--- src/rtl/adc_pkg.sv ---
// Shared constants and FSM state type for the ADC sample packer.
// The TRAILER state exists only when ADC_PACKER_CHECKSUM_EN is defined.
package adc_pkg;

    localparam int WORD_W   = 32;
    localparam int SAMPLE_W = 16;

    localparam logic [15:0] HEADER_MARK  = 16'hA5A5;
    localparam logic [15:0] TRAILER_MARK = 16'h5A5A;

    typedef enum logic [2:0] {
        ST_IDLE,
        ST_HEADER,
        ST_PACK_LO,
`ifdef ADC_PACKER_CHECKSUM_EN
        ST_PACK_HI,
        ST_TRAILER
`else
        ST_PACK_HI
`endif
    } state_t;

endpackage

--- src/rtl/adc_word_fifo.sv ---
// First-word-fall-through word FIFO with occupancy output.
// A write into a full FIFO is accepted only if a read happens in the same cycle.
module adc_word_fifo #(
    parameter int DEPTH = 16,
    parameter int WIDTH = 32,
    localparam int AW   = $clog2(DEPTH),
    localparam int LW   = AW + 1
) (
    input  logic             clk,
    input  logic             rst,
    input  logic             wr_en,
    input  logic [WIDTH-1:0] wr_data,
    input  logic             rd_en,
    output logic [WIDTH-1:0] rd_data,
    output logic             valid,
    output logic             drop,
    output logic [LW-1:0]    level
);

    logic [WIDTH-1:0] mem [DEPTH];
    logic [LW-1:0]    wr_ptr;
    logic [LW-1:0]    rd_ptr;
    logic             full;
    logic             rd_fire;
    logic             wr_fire;

    // Pointers carry one extra wrap bit so full and empty are distinguishable.
    assign level   = wr_ptr - rd_ptr;
    assign valid   = (level != '0);
    assign full    = (level == LW'(DEPTH));
    assign rd_fire = rd_en & valid;
    assign wr_fire = wr_en & (~full | rd_fire);
    assign drop    = wr_en & full & ~rd_fire;
    assign rd_data = valid ? mem[rd_ptr[AW-1:0]] : '0;

    always_ff @(posedge clk or posedge rst) begin
        if (rst) begin
            wr_ptr <= '0;
            rd_ptr <= '0;
        end else begin
            if (wr_fire) wr_ptr <= wr_ptr + 1'b1;
            if (rd_fire) rd_ptr <= rd_ptr + 1'b1;
        end
    end

    always_ff @(posedge clk) begin
        if (wr_fire) mem[wr_ptr[AW-1:0]] <= wr_data;
    end

endmodule

--- src/rtl/adc_sample_packer.sv ---
// Packs pairs of 16-bit ADC samples into 32-bit words framed by a header
// (and a checksum trailer when ADC_PACKER_CHECKSUM_EN is defined).
module adc_sample_packer
    import adc_pkg::*;
#(
    parameter int FRAME_SAMPLES = 256,
    parameter int FIFO_DEPTH    = 16,
    localparam int LW           = $clog2(FIFO_DEPTH) + 1
) (
    input  logic                clk_adc,
    input  logic                rst,
    input  logic                enable_i,
    input  logic [SAMPLE_W-1:0] sample_i,
    input  logic                sample_valid_i,
    output logic [WORD_W-1:0]   word_o,
    output logic                word_valid_o,
    input  logic                word_ready_i,
    output logic                frame_busy_o,
    output logic                overflow_o,
    input  logic                overflow_clr_i,
    output logic [LW-1:0]       fifo_level_o
);

    localparam logic [15:0] LAST_IDX = 16'(FRAME_SAMPLES - 1);

    state_t              state;
    state_t              next_state;
    logic [15:0]         frame_cnt;
    logic [15:0]         sample_cnt;
    logic [SAMPLE_W-1:0] low_half;
    logic                fifo_wr;
    logic [WORD_W-1:0]   fifo_data;
    logic                fifo_drop;
    logic                last_sample;

`ifdef ADC_PACKER_CHECKSUM_EN
    logic [SAMPLE_W-1:0] checksum;
`endif

    assign last_sample  = (sample_cnt == LAST_IDX);
    assign frame_busy_o = (state != ST_IDLE);

    always_comb begin
        next_state = state;
        fifo_wr    = 1'b0;
        fifo_data  = '0;
        case (state)
            ST_IDLE: begin
                if (enable_i) next_state = ST_HEADER;
            end
            ST_HEADER: begin
                fifo_wr    = 1'b1;
                fifo_data  = {HEADER_MARK, frame_cnt};
                next_state = ST_PACK_LO;
            end
            ST_PACK_LO: begin
                if (sample_valid_i) next_state = ST_PACK_HI;
            end
            ST_PACK_HI: begin
                if (sample_valid_i) begin
                    fifo_wr   = 1'b1;
                    fifo_data = {sample_i, low_half};
                    if (last_sample) begin
`ifdef ADC_PACKER_CHECKSUM_EN
                        next_state = ST_TRAILER;
`else
                        next_state = ST_IDLE;
`endif
                    end else begin
                        next_state = ST_PACK_LO;
                    end
                end
            end
`ifdef ADC_PACKER_CHECKSUM_EN
            ST_TRAILER: begin
                fifo_wr    = 1'b1;
                fifo_data  = {TRAILER_MARK, checksum};
                next_state = ST_IDLE;
            end
`endif
            default: next_state = ST_IDLE;
        endcase
    end

    // enable_i is only looked at in IDLE, so dropping it mid-frame has no effect.
    always_ff @(posedge clk_adc or posedge rst) begin
        if (rst) begin
            state      <= ST_IDLE;
            frame_cnt  <= '0;
            sample_cnt <= '0;
            low_half   <= '0;
        end else begin
            state <= next_state;
            if (state == ST_HEADER) frame_cnt <= frame_cnt + 16'd1;
            if (state == ST_PACK_LO && sample_valid_i) begin
                low_half   <= sample_i;
                sample_cnt <= sample_cnt + 16'd1;
            end
            if (state == ST_PACK_HI && sample_valid_i)
                sample_cnt <= last_sample ? 16'd0 : sample_cnt + 16'd1;
        end
    end

`ifdef ADC_PACKER_CHECKSUM_EN
    always_ff @(posedge clk_adc or posedge rst) begin
        if (rst) begin
            checksum <= '0;
        end else if (state == ST_HEADER) begin
            checksum <= '0;
        end else if ((state == ST_PACK_LO || state == ST_PACK_HI) && sample_valid_i) begin
            checksum <= checksum ^ sample_i;
        end
    end
`endif

    // A fresh drop outranks a clear request in the same cycle.
    always_ff @(posedge clk_adc or posedge rst) begin
        if (rst) begin
            overflow_o <= 1'b0;
        end else if (fifo_drop) begin
            overflow_o <= 1'b1;
        end else if (overflow_clr_i) begin
            overflow_o <= 1'b0;
        end
    end

    adc_word_fifo #(
        .DEPTH (FIFO_DEPTH),
        .WIDTH (WORD_W)
    ) u_fifo (
        .clk     (clk_adc),
        .rst     (rst),
        .wr_en   (fifo_wr),
        .wr_data (fifo_data),
        .rd_en   (word_ready_i),
        .rd_data (word_o),
        .valid   (word_valid_o),
        .drop    (fifo_drop),
        .level   (fifo_level_o)
    );

endmodule

--- config.mk ---
export PLATFORM = ihp-sg13g2
export DESIGN_NAME = adc_sample_packer
export DESIGN_NICKNAME = d
export VERILOG_FILES = /design/src/rtl/adc_pkg.sv /design/src/rtl/adc_word_fifo.sv /design/src/rtl/adc_sample_packer.sv
export SDC_FILE = /design/constraint.sdc
export NUM_CORES = 1
export LEC_CHECK = 0
export BUFFER_PORTS_ARGS = -buffer_cell sg13g2_buf_2
export CORE_MARGIN = 20
export CORE_UTILIZATION = 40
export DETAILED_ROUTE_END_ITERATION = 6
export PLACE_DENSITY = 0.67
export SYNTH_ARGS = -nofsm -noshare
export SYNTH_HDL_FRONTEND = slang
export SYNTH_HIERARCHICAL = 1
export SYNTH_SLANG_ARGS = --single-unit
export TNS_END_PERCENT = 50
--- constraint.sdc ---
create_clock -name clk_adc -period 3.65 [get_ports clk_adc]
set_clock_uncertainty 0.1 [all_clocks]
set_input_delay 0.365 -clock clk_adc [delete_from_list [all_inputs] [get_ports clk_adc]]
set_output_delay 0.365 -clock clk_adc [all_outputs]
set_load 0.03 [all_outputs]
# [Word-level counts from Yosys, hierarchy flattened]
# Memories as Yosys holds them, arrays and structs flattened.
# Index checks and enable logic that the tools add are counted.
[classes] add_sub_neg=5 eq_ne=8 mux=17 n_bitwise=7 n_reduce_logical=8
[op_table] operator="32-bit 2-to-1 mux" n=2
[op_table] operator="32-bit one-hot mux with 2 select lines" n=1
[op_table] operator="16-bit 2-to-1 mux" n=3
[op_table] operator="16-bit by 1-bit adder with 16-bit output (second input constant)" n=2
[op_table] operator="16-bit by 8-bit equality test with 1-bit output (second input constant)" n=1
[op_table] operator="3-bit one-hot mux with 4 select lines" n=1
[op_table] operator="5-bit by 1-bit adder with 5-bit output (second input constant)" n=2
[op_table] operator="3-bit 2-to-1 mux" n=3
[op_table] operator="3-bit by 2-bit equality test with 1-bit output (second input constant)" n=2
[op_table] operator="2-bit inequality test (second input constant)" n=3
[op_table] operator="5-bit equality test (second input constant)" n=1
[op_table] operator="1-bit 2-to-1 mux" n=5
[op_table] operator="5-bit nonzero test" n=1
[op_table] operator="5-bit subtractor" n=1
[op_table] operator="1-bit bitwise AND" n=4
[op_table] operator="2-bit nonzero test" n=2
[op_table] operator="3-bit by 1-bit equality test with 1-bit output (second input constant)" n=1
[op_table] operator="3-bit logical NOT" n=1
[op_table] operator="3-bit AND reduction" n=1
[op_table] operator="3-bit nonzero test" n=1
[op_table] operator="1-bit logical AND" n=2
[op_table] operator="2-bit 2-to-1 mux" n=1
[op_table] operator="1-bit inverter" n=2
[op_table] operator="1-bit one-hot mux with 2 select lines" n=1
[op_table] operator="1-bit OR" n=1
[word_totals] regBits=62 ram_bits=512 input_bits=22 out_inout_bits=40 elab_cells=53 n_memories=1
[mem_list] name="u_fifo.mem" depth=16 word_bits=32 rd=1 rd_clocked_by_memory_dff=0 wr=1 line_no="adc_word_fifo.sv:20" text="logic [WIDTH-1:0] mem [DEPTH];"

# [Depth between registers and ports, before layout]
# Gate-level depths: netlist of run 1.
[depth] word_depth=7 ltp_mapped=13 depth_no_buf=7

# [Cells and area by module]
# The synthesis of run 1 kept the hierarchy.
[by_module_without_submodules] mod="adc_word_fifo" instances=1 cells_per_inst=1748 area_per_inst_um2=45202.1 seq_area_each_um2=25572.2
[by_module_without_submodules] mod="adc_sample_packer" instances=1 cells_per_inst=226 area_per_inst_um2=4422.9 seq_area_each_um2=2498.4

# [Worst setup path after synthesis of run 1]
# OpenSTA, ideal clock, no wires.
[synth_path] path_type="reg-to-output" start="register u_fifo.rd_ptr[1]" end="output word_o[10]" t_arrival_ns=1.392 required_time_ns=3.185 path_slack_ns=1.793 path_stages_with_launch=12 path_buffers=5 path_cell_list="dfrbpq_1 -> buf_16 -> nand2b_2 -> a221oi_1 -> buf_8 -> a221oi_1 -> nand3b_1 -> and2_1 -> buf_1 -> buf_2 -> buf_2 -> nor2b_1"
[synth_between] elab_chain_len=3 elab_cells_between_ends=4 classes_between="add/sub (1); mux (1); reduce/logical (1); memory (1)"
[synth_rtl] element="start: declaration" line_no="adc_word_fifo.sv:22" text="logic [LW-1:0] rd_ptr;"
[synth_rtl] element="start signal: assignment" line_no="adc_word_fifo.sv:42" text="if (rd_fire) rd_ptr <= rd_ptr + 1'b1;"
[synth_rtl] element="5-bit subtractor" line_no="adc_word_fifo.sv:28" text="assign level = wr_ptr - rd_ptr;"
[synth_rtl] element="5-bit nonzero test" line_no="adc_word_fifo.sv:29" text="assign valid = (level != '0);"
[synth_rtl] element="32-bit 2-to-1 mux (*)" line_no="adc_word_fifo.sv:34" text="assign rd_data = valid ? mem[rd_ptr[AW-1:0]] : '0;"
[synth_rtl] element="end: declaration" line_no="adc_sample_packer.sv:15" text="output logic [WORD_W-1:0] word_o,"
# Mark *: on every way between the ends. The rest lies on a longest branch, timed or not.

# [Worst setup path in the final report of run 1]
[layout_path] start="register u_fifo.rd_ptr[1]" end="output word_o[9]"
# The elaborated chain is that of the path after synthesis.

==> results of run 1 <==
## state kept, by name (all words and copies together), names as in the netlist
register and count:
state 2, u_fifo/wr_ptr 5, low_half 16, overflow_o 1, frame_cnt 16, u_fifo/mem 512
u_fifo/rd_ptr 5, sample_cnt 16
## routing by layer
metal	vias up	wire length [µm]	global-route usage [%]	part of all wire, %
Metal5	-	768	0.233	0.81
Metal4	12	1060	0.0109	1.1
Metal3	196	44400	13.7	47
Metal2	8059	48300	18.4	51
Metal1	8746	-	-	-
## worst max-delay path, delay by kind of cell (launching register included)
kind | cells | cell delay, ns
buffers and inverters | 7 | 1.67
DFF | 1 | 0.19
muxes | 2 | 0.40
and+or+nand+nor | 1 | 0.08
## power breakdown
group / internal [mW] / total, mW / switching [mW]
Combinational: 3.65 / 6.47 / 2.82
Clock: 3.88 / 5.79 / 1.91
Sequential: 11.7 / 12.6 / 0.850
Total: 19.2 / 24.8 / 5.58
## cell usage after synthesis, drive strengths merged, types with 16 or more instances
library cell,number,area share [%]
mux4,160,12
xnor2,33,0.97
nor2,17,0.27
dfrbpq,573,57
nor2b,41,0.76
a22oi,17,0.37
nand3,16,0.29
xor2,18,0.53
nand2,58,0.99
inv,29,0.32
buf,208,5.4
o21ai,391,7.1
mux2,336,12
## cells in the final DEF (no fill, tap or decap), types with 14 or more instances in the layout
cell type / count
sg13g2_a22oi_1: 17
sg13g2_buf_1: 246
sg13g2_buf_16: 97
sg13g2_buf_2: 63
sg13g2_dfrbpq_1: 573
sg13g2_inv_1: 28
sg13g2_mux2_1: 336
sg13g2_mux4_1: 160
sg13g2_nand2_1: 38
sg13g2_nand2_2: 20
sg13g2_nand3_1: 16
sg13g2_nor2_1: 14
sg13g2_nor2b_1: 39
sg13g2_o21ai_1: 391
sg13g2_tiehi: 512
sg13g2_xnor2_1: 33
sg13g2_xor2_1: 18
## worst paths after layout
check                                             start                            to
min reg2reg                   frame_cnt[15]$_DFFE_PP0P_     frame_cnt[15]$_DFFE_PP0P_
min in group asynchronous                           rst        overflow_o$_DFFE_PP0P_
max in group asynchronous                           rst     sample_cnt[4]$_DFFE_PP0P_
max                        u_fifo/rd_ptr[1]$_DFFE_PP0P_                     word_o[9]
max reg2reg                u_fifo/wr_ptr[1]$_DFFE_PP0P_  u_fifo/mem[12][13]$_DFFE_PP_
min                                            enable_i          state[0]$_DFFE_PP0P_
## through the flow
stage	utilization (%)	cell area (µm²)	instances	worst slack, ns	total power, mW
after floorplan	-	53300	2485	1.79	17.6
after global placement	43.3	53000	2586	0.868	18.9
after detailed placement	43.3	53000	2586	0.797	19.1
after CTS	46.9	57400	2684	0.460	24.9
after global routing	46.9	57400	2684	0.262	25.7
final	46.9	57400	2684	0.484	24.8
## cells by family after synthesis
group	share of synthesized area (%)
buffers and inverters	5.70
other	0.0146
multiplexers	24.6
flip-flops	56.6
AND/OR/NAND/NOR	3.79
XOR/XNOR	1.49
AO/OA/AOI/OAI	7.87
## cell type report
| class | count | share of cell area, % |
|---|---|---|
| tie | 512 | 6.47 |
| timing repair buffer | 309 | 4.10 |
| multi-input combinational | 1163 | 32.6 |
| clock buffer | 98 | 7.70 |
| inverter | 29 | 0.278 |
| sequential | 573 | 48.9 |
==> run summary, run 1 <==
Synthesis inferred 573 register bits. The number of max-slew violations in the final report came out at 0. Synthesis instantiated 41 different standard cells from the library. The core box area is 122000 µm². The maximum operating frequency is 316 MHz. In this run the vertical extent of the chip is 392 µm. The total of endpoints with negative setup slack in the final report is 0. Data arrives at the worst endpoint at 2.70 ns. The number of antenna violations at the first check in global routing is 0.

The detailed-placement wirelength estimate is 71000 µm. The number of design-rule violations left by the first detailed-router iteration came out at 728. The count of nets after finishing is 2699. For this design, the CTS-stage hold fixing added 0 buffers.

Data on the critical path is required at its endpoint by 3.18 ns. Counting instances, the worst hold path has a depth of 3. The via count of the first global-routing pass came out at 18.6k. The overall via count from detail_route came out at 17.0k. For this run, the leading register cell type out of synthesis is sg13g2_dfrbpq_1. The first-pass GRT wire length came out at 143000 µm. The pin count of the biggest net entering global routing is 17. The post-CTS resize count is 0. Input and output buffers added on the ports amount to 61. The share of the clock period used by the worst path after layout is 86.8%. The instance count of the mapped netlist is 1974. The cell area that synthesis handed to floorplanning was 49600 µm².

The clock network latency to the later pin of the worst-skew pair is 0.34 ns. Clock tree synthesis selected as its root buffer the cell sg13g2_buf_16. The max-fanout violation count is 1.

The area of the multi-input gates is 18700 µm². For this configuration, the core starts out at a cell density of 40.6%. The endpoint class of the critical path is an output pin. The number of setup buffers added after CTS is 0.

The antenna diode count is 0. The most repeated library cell on the critical path is sg13g2_buf_1. The total DRC errors in the routed layout came out at 0.

The checks that failed: max-fanout violations. The sequential cell area in the final layout is 28100 µm². Setup repair after global routing left no endpoint under its margin. The number of cell rows came out at 92.

The maximum level of the CTS H-tree is 4. Traced cell by cell, the critical path runs through buf_1, buf_1, buf_1, buf_1, buf_1, buf_1, mux4_1, mux4_1, nor2b_1, buf_2. The final weighted congestion in routability-driven placement came out at 0.498. After detailed routing, the total wire length is 94500 µm.

The cell area power density is 432 nW/µm². The worst min-delay path category is primary input to register. Compared with the post-synthesis result, the final layout area differs by 15.8%. The floorplan die width is 392 µm. The overall routing resource usage is 7.97%. The sequential area share after synthesis came out at 56.6%. The critical-path cell with the highest stage delay is sg13g2_buf_1. The time the final worst path needs with I/O delays and setup came out at 3.17 ns. Counting the fill cells in the layout gives 6642. The leakage power total is 4460 nW.

The critical path in this run is classified as register to output pin. The number of iterations in the first detailed-routing pass came out at 6. The setup TNS is 0 ns. During tapcell insertion the tool placed 0 well taps.

The routed length per placed instance came out at 35.2 µm. The number of cells on the worst reg-to-reg path came out at 14. The launching element type of the critical path is a register. Max-cap violations in this run came to 0. The total die area came out at 154000 µm². Final hold analysis gives a worst-case slack of 0.127 ns. The number of warnings issued by yosys came out at 4. The number of endpoints with negative hold slack in the final report came to 0.

TritonCTS built the clock tree. The remaining antenna violation count after routing came out at 0. For this run, the slowest stage of the critical path takes 0.31 ns. The slew of the pin with the lowest slew margin is 0.893 ns. The register-to-register setup slack came out at 0.66 ns. The worst supply voltage drop on vdd came out at 19800 µV. The run finished, with violations left.

The clock input transition at the sequential cells of the worst setup and hold paths is 0.03 ns. Measured against its own limit, the worst slew margin works out to 64.4%. Buffers inserted during clock tree synthesis total 89. The total grt overflow is 0. The clock net in this run drives a total of 573 sinks. Dividing the synthesized area by the synthesized cell count gives 25.1 µm². The number of ports placed on the die boundary is 62.

The maximum net fanout on the critical path is 8. The proportion of layout cells with a drive suffix above 1 is 7.45%. The post-detailed-route via-to-cell ratio is 6.34. The largest buffer count on any clock path is 3.
Power figures use the tool's default switching activity.
==> run 2, diff against run 1 <==
CORE_MARGIN = default   (was 20)
CTS_BUF_LIST = sg13g2_buf_4 sg13g2_buf_8   (was default)
==> run 2 against run 1 <==
Compared with the run above:
- the flow still finishes with violations (max-fanout violations)
- maximum frequency is 2.3% higher
- die area down 2.5%
- via count down 0.36%
- sequential cell count did not move
- routed wire length barely moved
- global-route usage is 0.20 points higher
- worst setup slack better by 0.071 ns
- sequential power hardly changed
- total power down 9.3%
- first-iteration DRC count increased by 0.41%
- critical path type unchanged
==> run summary, run 2 (synthesized netlist as in run 1, its figures left out) <==
The cell area power density is 406 nW/µm² (-6.0%). The tapcell count is 0 (unchanged). The max-fanout violation count came to 1 (unchanged).

The hold-fix buffer count after cts came to 0 (unchanged). The time the final worst path needs with I/O delays and setup came out at 3.10 ns (-0.0708 ns). The total die area is 150000 µm² (-2.5%).

TritonCTS built the clock tree. The overall via count from detail_route came out at 17.0k (-0.36%). The start-to-end type of the worst setup path is register to output pin.

The data arrival time of the critical path was 2.63 ns (-0.07 ns). The number of cell rows is 92 (unchanged). The flow ran to the end, but the final reports show violations.

The maximum cell stage delay along the critical path is 0.39 ns (+0.08 ns). The total grt overflow came out at 0 (unchanged). The clock network latency to the later pin of the worst-skew pair is 0.38 ns (+0.04 ns). The worst slew margin relative to its limit came to 64.7% (+0.37 points). The number of ports placed on the die boundary is 62 (unchanged).

The overall power of the completed layout is 22.5 mW (-9.3%). The combined buffer and inverter count along the critical path came out at 5 (-2). The instance count on the critical path is 8 (-2). The vertical die dimension is 387 µm (-1.3%). The pin count of the biggest net entering global routing is 17 (unchanged). The leakage power total came out at 4510 nW (+1.3%). The proportion of layout cells with a drive suffix above 1 came out at 7.71% (+0.26 points). The number of antenna violations at the first check in global routing was 0 (unchanged). The root buffer cell chosen for the clock tree is sg13g2_buf_8. The number of design-rule violations left by the first detailed-router iteration is 731 (+0.41%). Broken down by cell family, the worst path's largest delay share belongs to buffers and inverters. The number of cells on the worst hold path came out at 3 (unchanged).

The worst hold slack after final layout is 0.0809 ns (-0.0465 ns). The endpoint class of the critical path is an output pin. The via count of the first global-routing pass came out at 18.4k (-1.0%). Setup repair after global routing left no endpoint under its margin.

The worst setup path is launched from a register. The number of iterations in the first detailed-routing pass came out at 4 (-2). The largest buffer count on any clock path is 3 (unchanged).

The routed length per placed instance came out at 35.1 µm (-0.41%). The overall routing resource usage came out at 8.16% (+0.20 points). The final weighted congestion in routability-driven placement came to 0.495 (-0.56%). The Metal2 wire length is 48200 µm (about the same). The post-CTS resize count came out at 0 (unchanged). The number of setup buffers added after CTS was 0 (unchanged). The floorplan die width was 387 µm (-1.3%). The share of the clock period used by the worst path after layout came to 84.8% (-1.9 points). The first-pass GRT wire length came out at 141000 µm (-1.3%). The setup TNS came out at 0 ns (unchanged). The final cell count without fillers came out at 2697 (+0.48%). The commonest non-fill, non-tap cell in the layout is sg13g2_dfrbpq_1. The final core utilization came out at 45.3% (-1.6 points).

The detailed-placement wirelength estimate came out at 71200 µm (+0.25%). The post-detailed-route via-to-cell ratio came out at 6.29 (-0.84%). The final reports fail on max-fanout violations. The routed length on Metal3 is 44900 µm (+0.97%).

The most repeated library cell on the critical path is sg13g2_buf_1. The flip-flop count of the largest register, all copies and words added is 512 (unchanged). The number of max-slew violations in the final report is 0 (unchanged). The maximum operating frequency came to 323 MHz (+2.3%). The post-placement cell count is 2598 (+0.46%). Walking the worst path, the cells encountered are buf_2, buf_1, buf_1, buf_1, mux4_1, mux4_1, nor2b_1, buf_2. The total DRC errors in the routed layout was 0 (unchanged). The reported max-cap violation count is 0 (unchanged). The maximum level of the CTS H-tree was 4 (unchanged).

The library cells used most frequently in the layout, excluding fill and tap cells, are sg13g2_dfrbpq_1, sg13g2_tiehi, sg13g2_o21ai_1, sg13g2_mux2_1, sg13g2_buf_1. The number of cells on the worst reg-to-reg path came to 7 (-7). The worst path required time came out at 3.18 ns (about the same). The clock input transition at the sequential cells of the worst setup and hold paths came to 0.03 ns (about the same). The total routed wirelength was 94600 µm (about the same).

The total of endpoints with negative setup slack in the final report is 0 (unchanged). The count of nets after finishing came out at 2711 (+0.44%). The remaining antenna violation count after routing is 0 (unchanged). The Metal4 wirelength from detailed routing came out at 1470 µm (+39%). The maximum net fanout on the critical path is 8 (unchanged). The slowest stage of the critical path is the sg13g2_buf_1 cell.

The CTS sink count was 573 (unchanged). The starting utilization of the core area came out at 40.6% (unchanged). The core box area was 122000 µm² (unchanged). The tightest min-delay check is of the primary input to register type.

Compared with the post-synthesis result, the final layout area differs by 11.7%. The number of buffers added by the clock tree synthesis step came out at 89 (unchanged). The count of buffers inserted at the top-level ports came out at 61 (unchanged). The number of endpoints with negative hold slack in the final report came out at 0 (unchanged). The slew of the pin with the lowest slew margin was 0.884 ns (-0.00917 ns). The worst supply voltage drop on vdd is 6750 µV (-66%). The antenna diode count is 0 (unchanged).
run 2: cell types whose count changed in the layout (fill, tap and decap cells not counted):
cell           previous run  this run
sg13g2_buf_1            246       250
sg13g2_buf_16            97         0
sg13g2_buf_2             63        69
sg13g2_buf_4              0         2
sg13g2_buf_8              1        97
sg13g2_inv_1             28        29
sg13g2_inv_2              1         2
run 2: worst min-delay path: stages:
cell	delay, ns
sg13g2_buf_2	0.06
sg13g2_a22oi_1	0.07
sg13g2_inv_1	0.03
run 2: final timing paths:
path	from	endpoint	slack (ns)
worst max-delay path	u_fifo/rd_ptr[0]$_DFFE_PP0P_	word_o[9]	0.55
min in group asynchronous	rst	u_fifo/rd_ptr[3]$_DFFE_PP0P_	0.19
worst max register to register	u_fifo/wr_ptr[0]$_DFFE_PP0P_	u_fifo/mem[15][13]$_DFFE_PP_	0.84
worst min-delay path	enable_i	state[0]$_DFFE_PP0P_	0.08
worst min register to register	sample_cnt[15]$_DFFE_PP0P_	sample_cnt[15]$_DFFE_PP0P_	0.18
max in group asynchronous	rst	sample_cnt[10]$_DFFE_PP0P_	2.46
run 2: stage by stage:
step | setup WS (ns) | area (µm²)
2_1_floorplan | 1.79 | 53300
3_3_place_gp | 0.792 | 53100
3_5_place_dp | 0.893 | 53100
4_1_cts | 0.491 | 55400
5_1_grt | 0.311 | 55400
6_report | 0.554 | 55400
run 2: layer usage:
| layer | global-route usage, % | vias to the layer above | part of all wire [%] |
|---|---|---|---|
| Metal1 | - | 8759 | - |
| Metal5 | 0 | - | 0.030 |
| Metal2 | 18.4 | 7973 | 51 |
| Metal3 | 14.3 | 217 | 47 |
| Metal4 | 0.206 | 2 | 1.6 |
run 2: area by class of cell:
cell class              count  area [µm²]
clock buffers              97        2290
repair buffers            321        2470
tie cells                 512        3720
multi-input cells        1163       18700
inverters                  29         160
fillers                  6790       66900
clock inverters             2        12.7
flip-flops and latches    573       28100
run 2: power breakdown:
| group | switching (mW) | internal (mW) |
|---|---|---|
| Combinational | 2.76 | 3.65 |
| Clock | 1.59 | 1.96 |
| Sequential | 0.852 | 11.7 |
| Total | 5.21 | 17.3 |
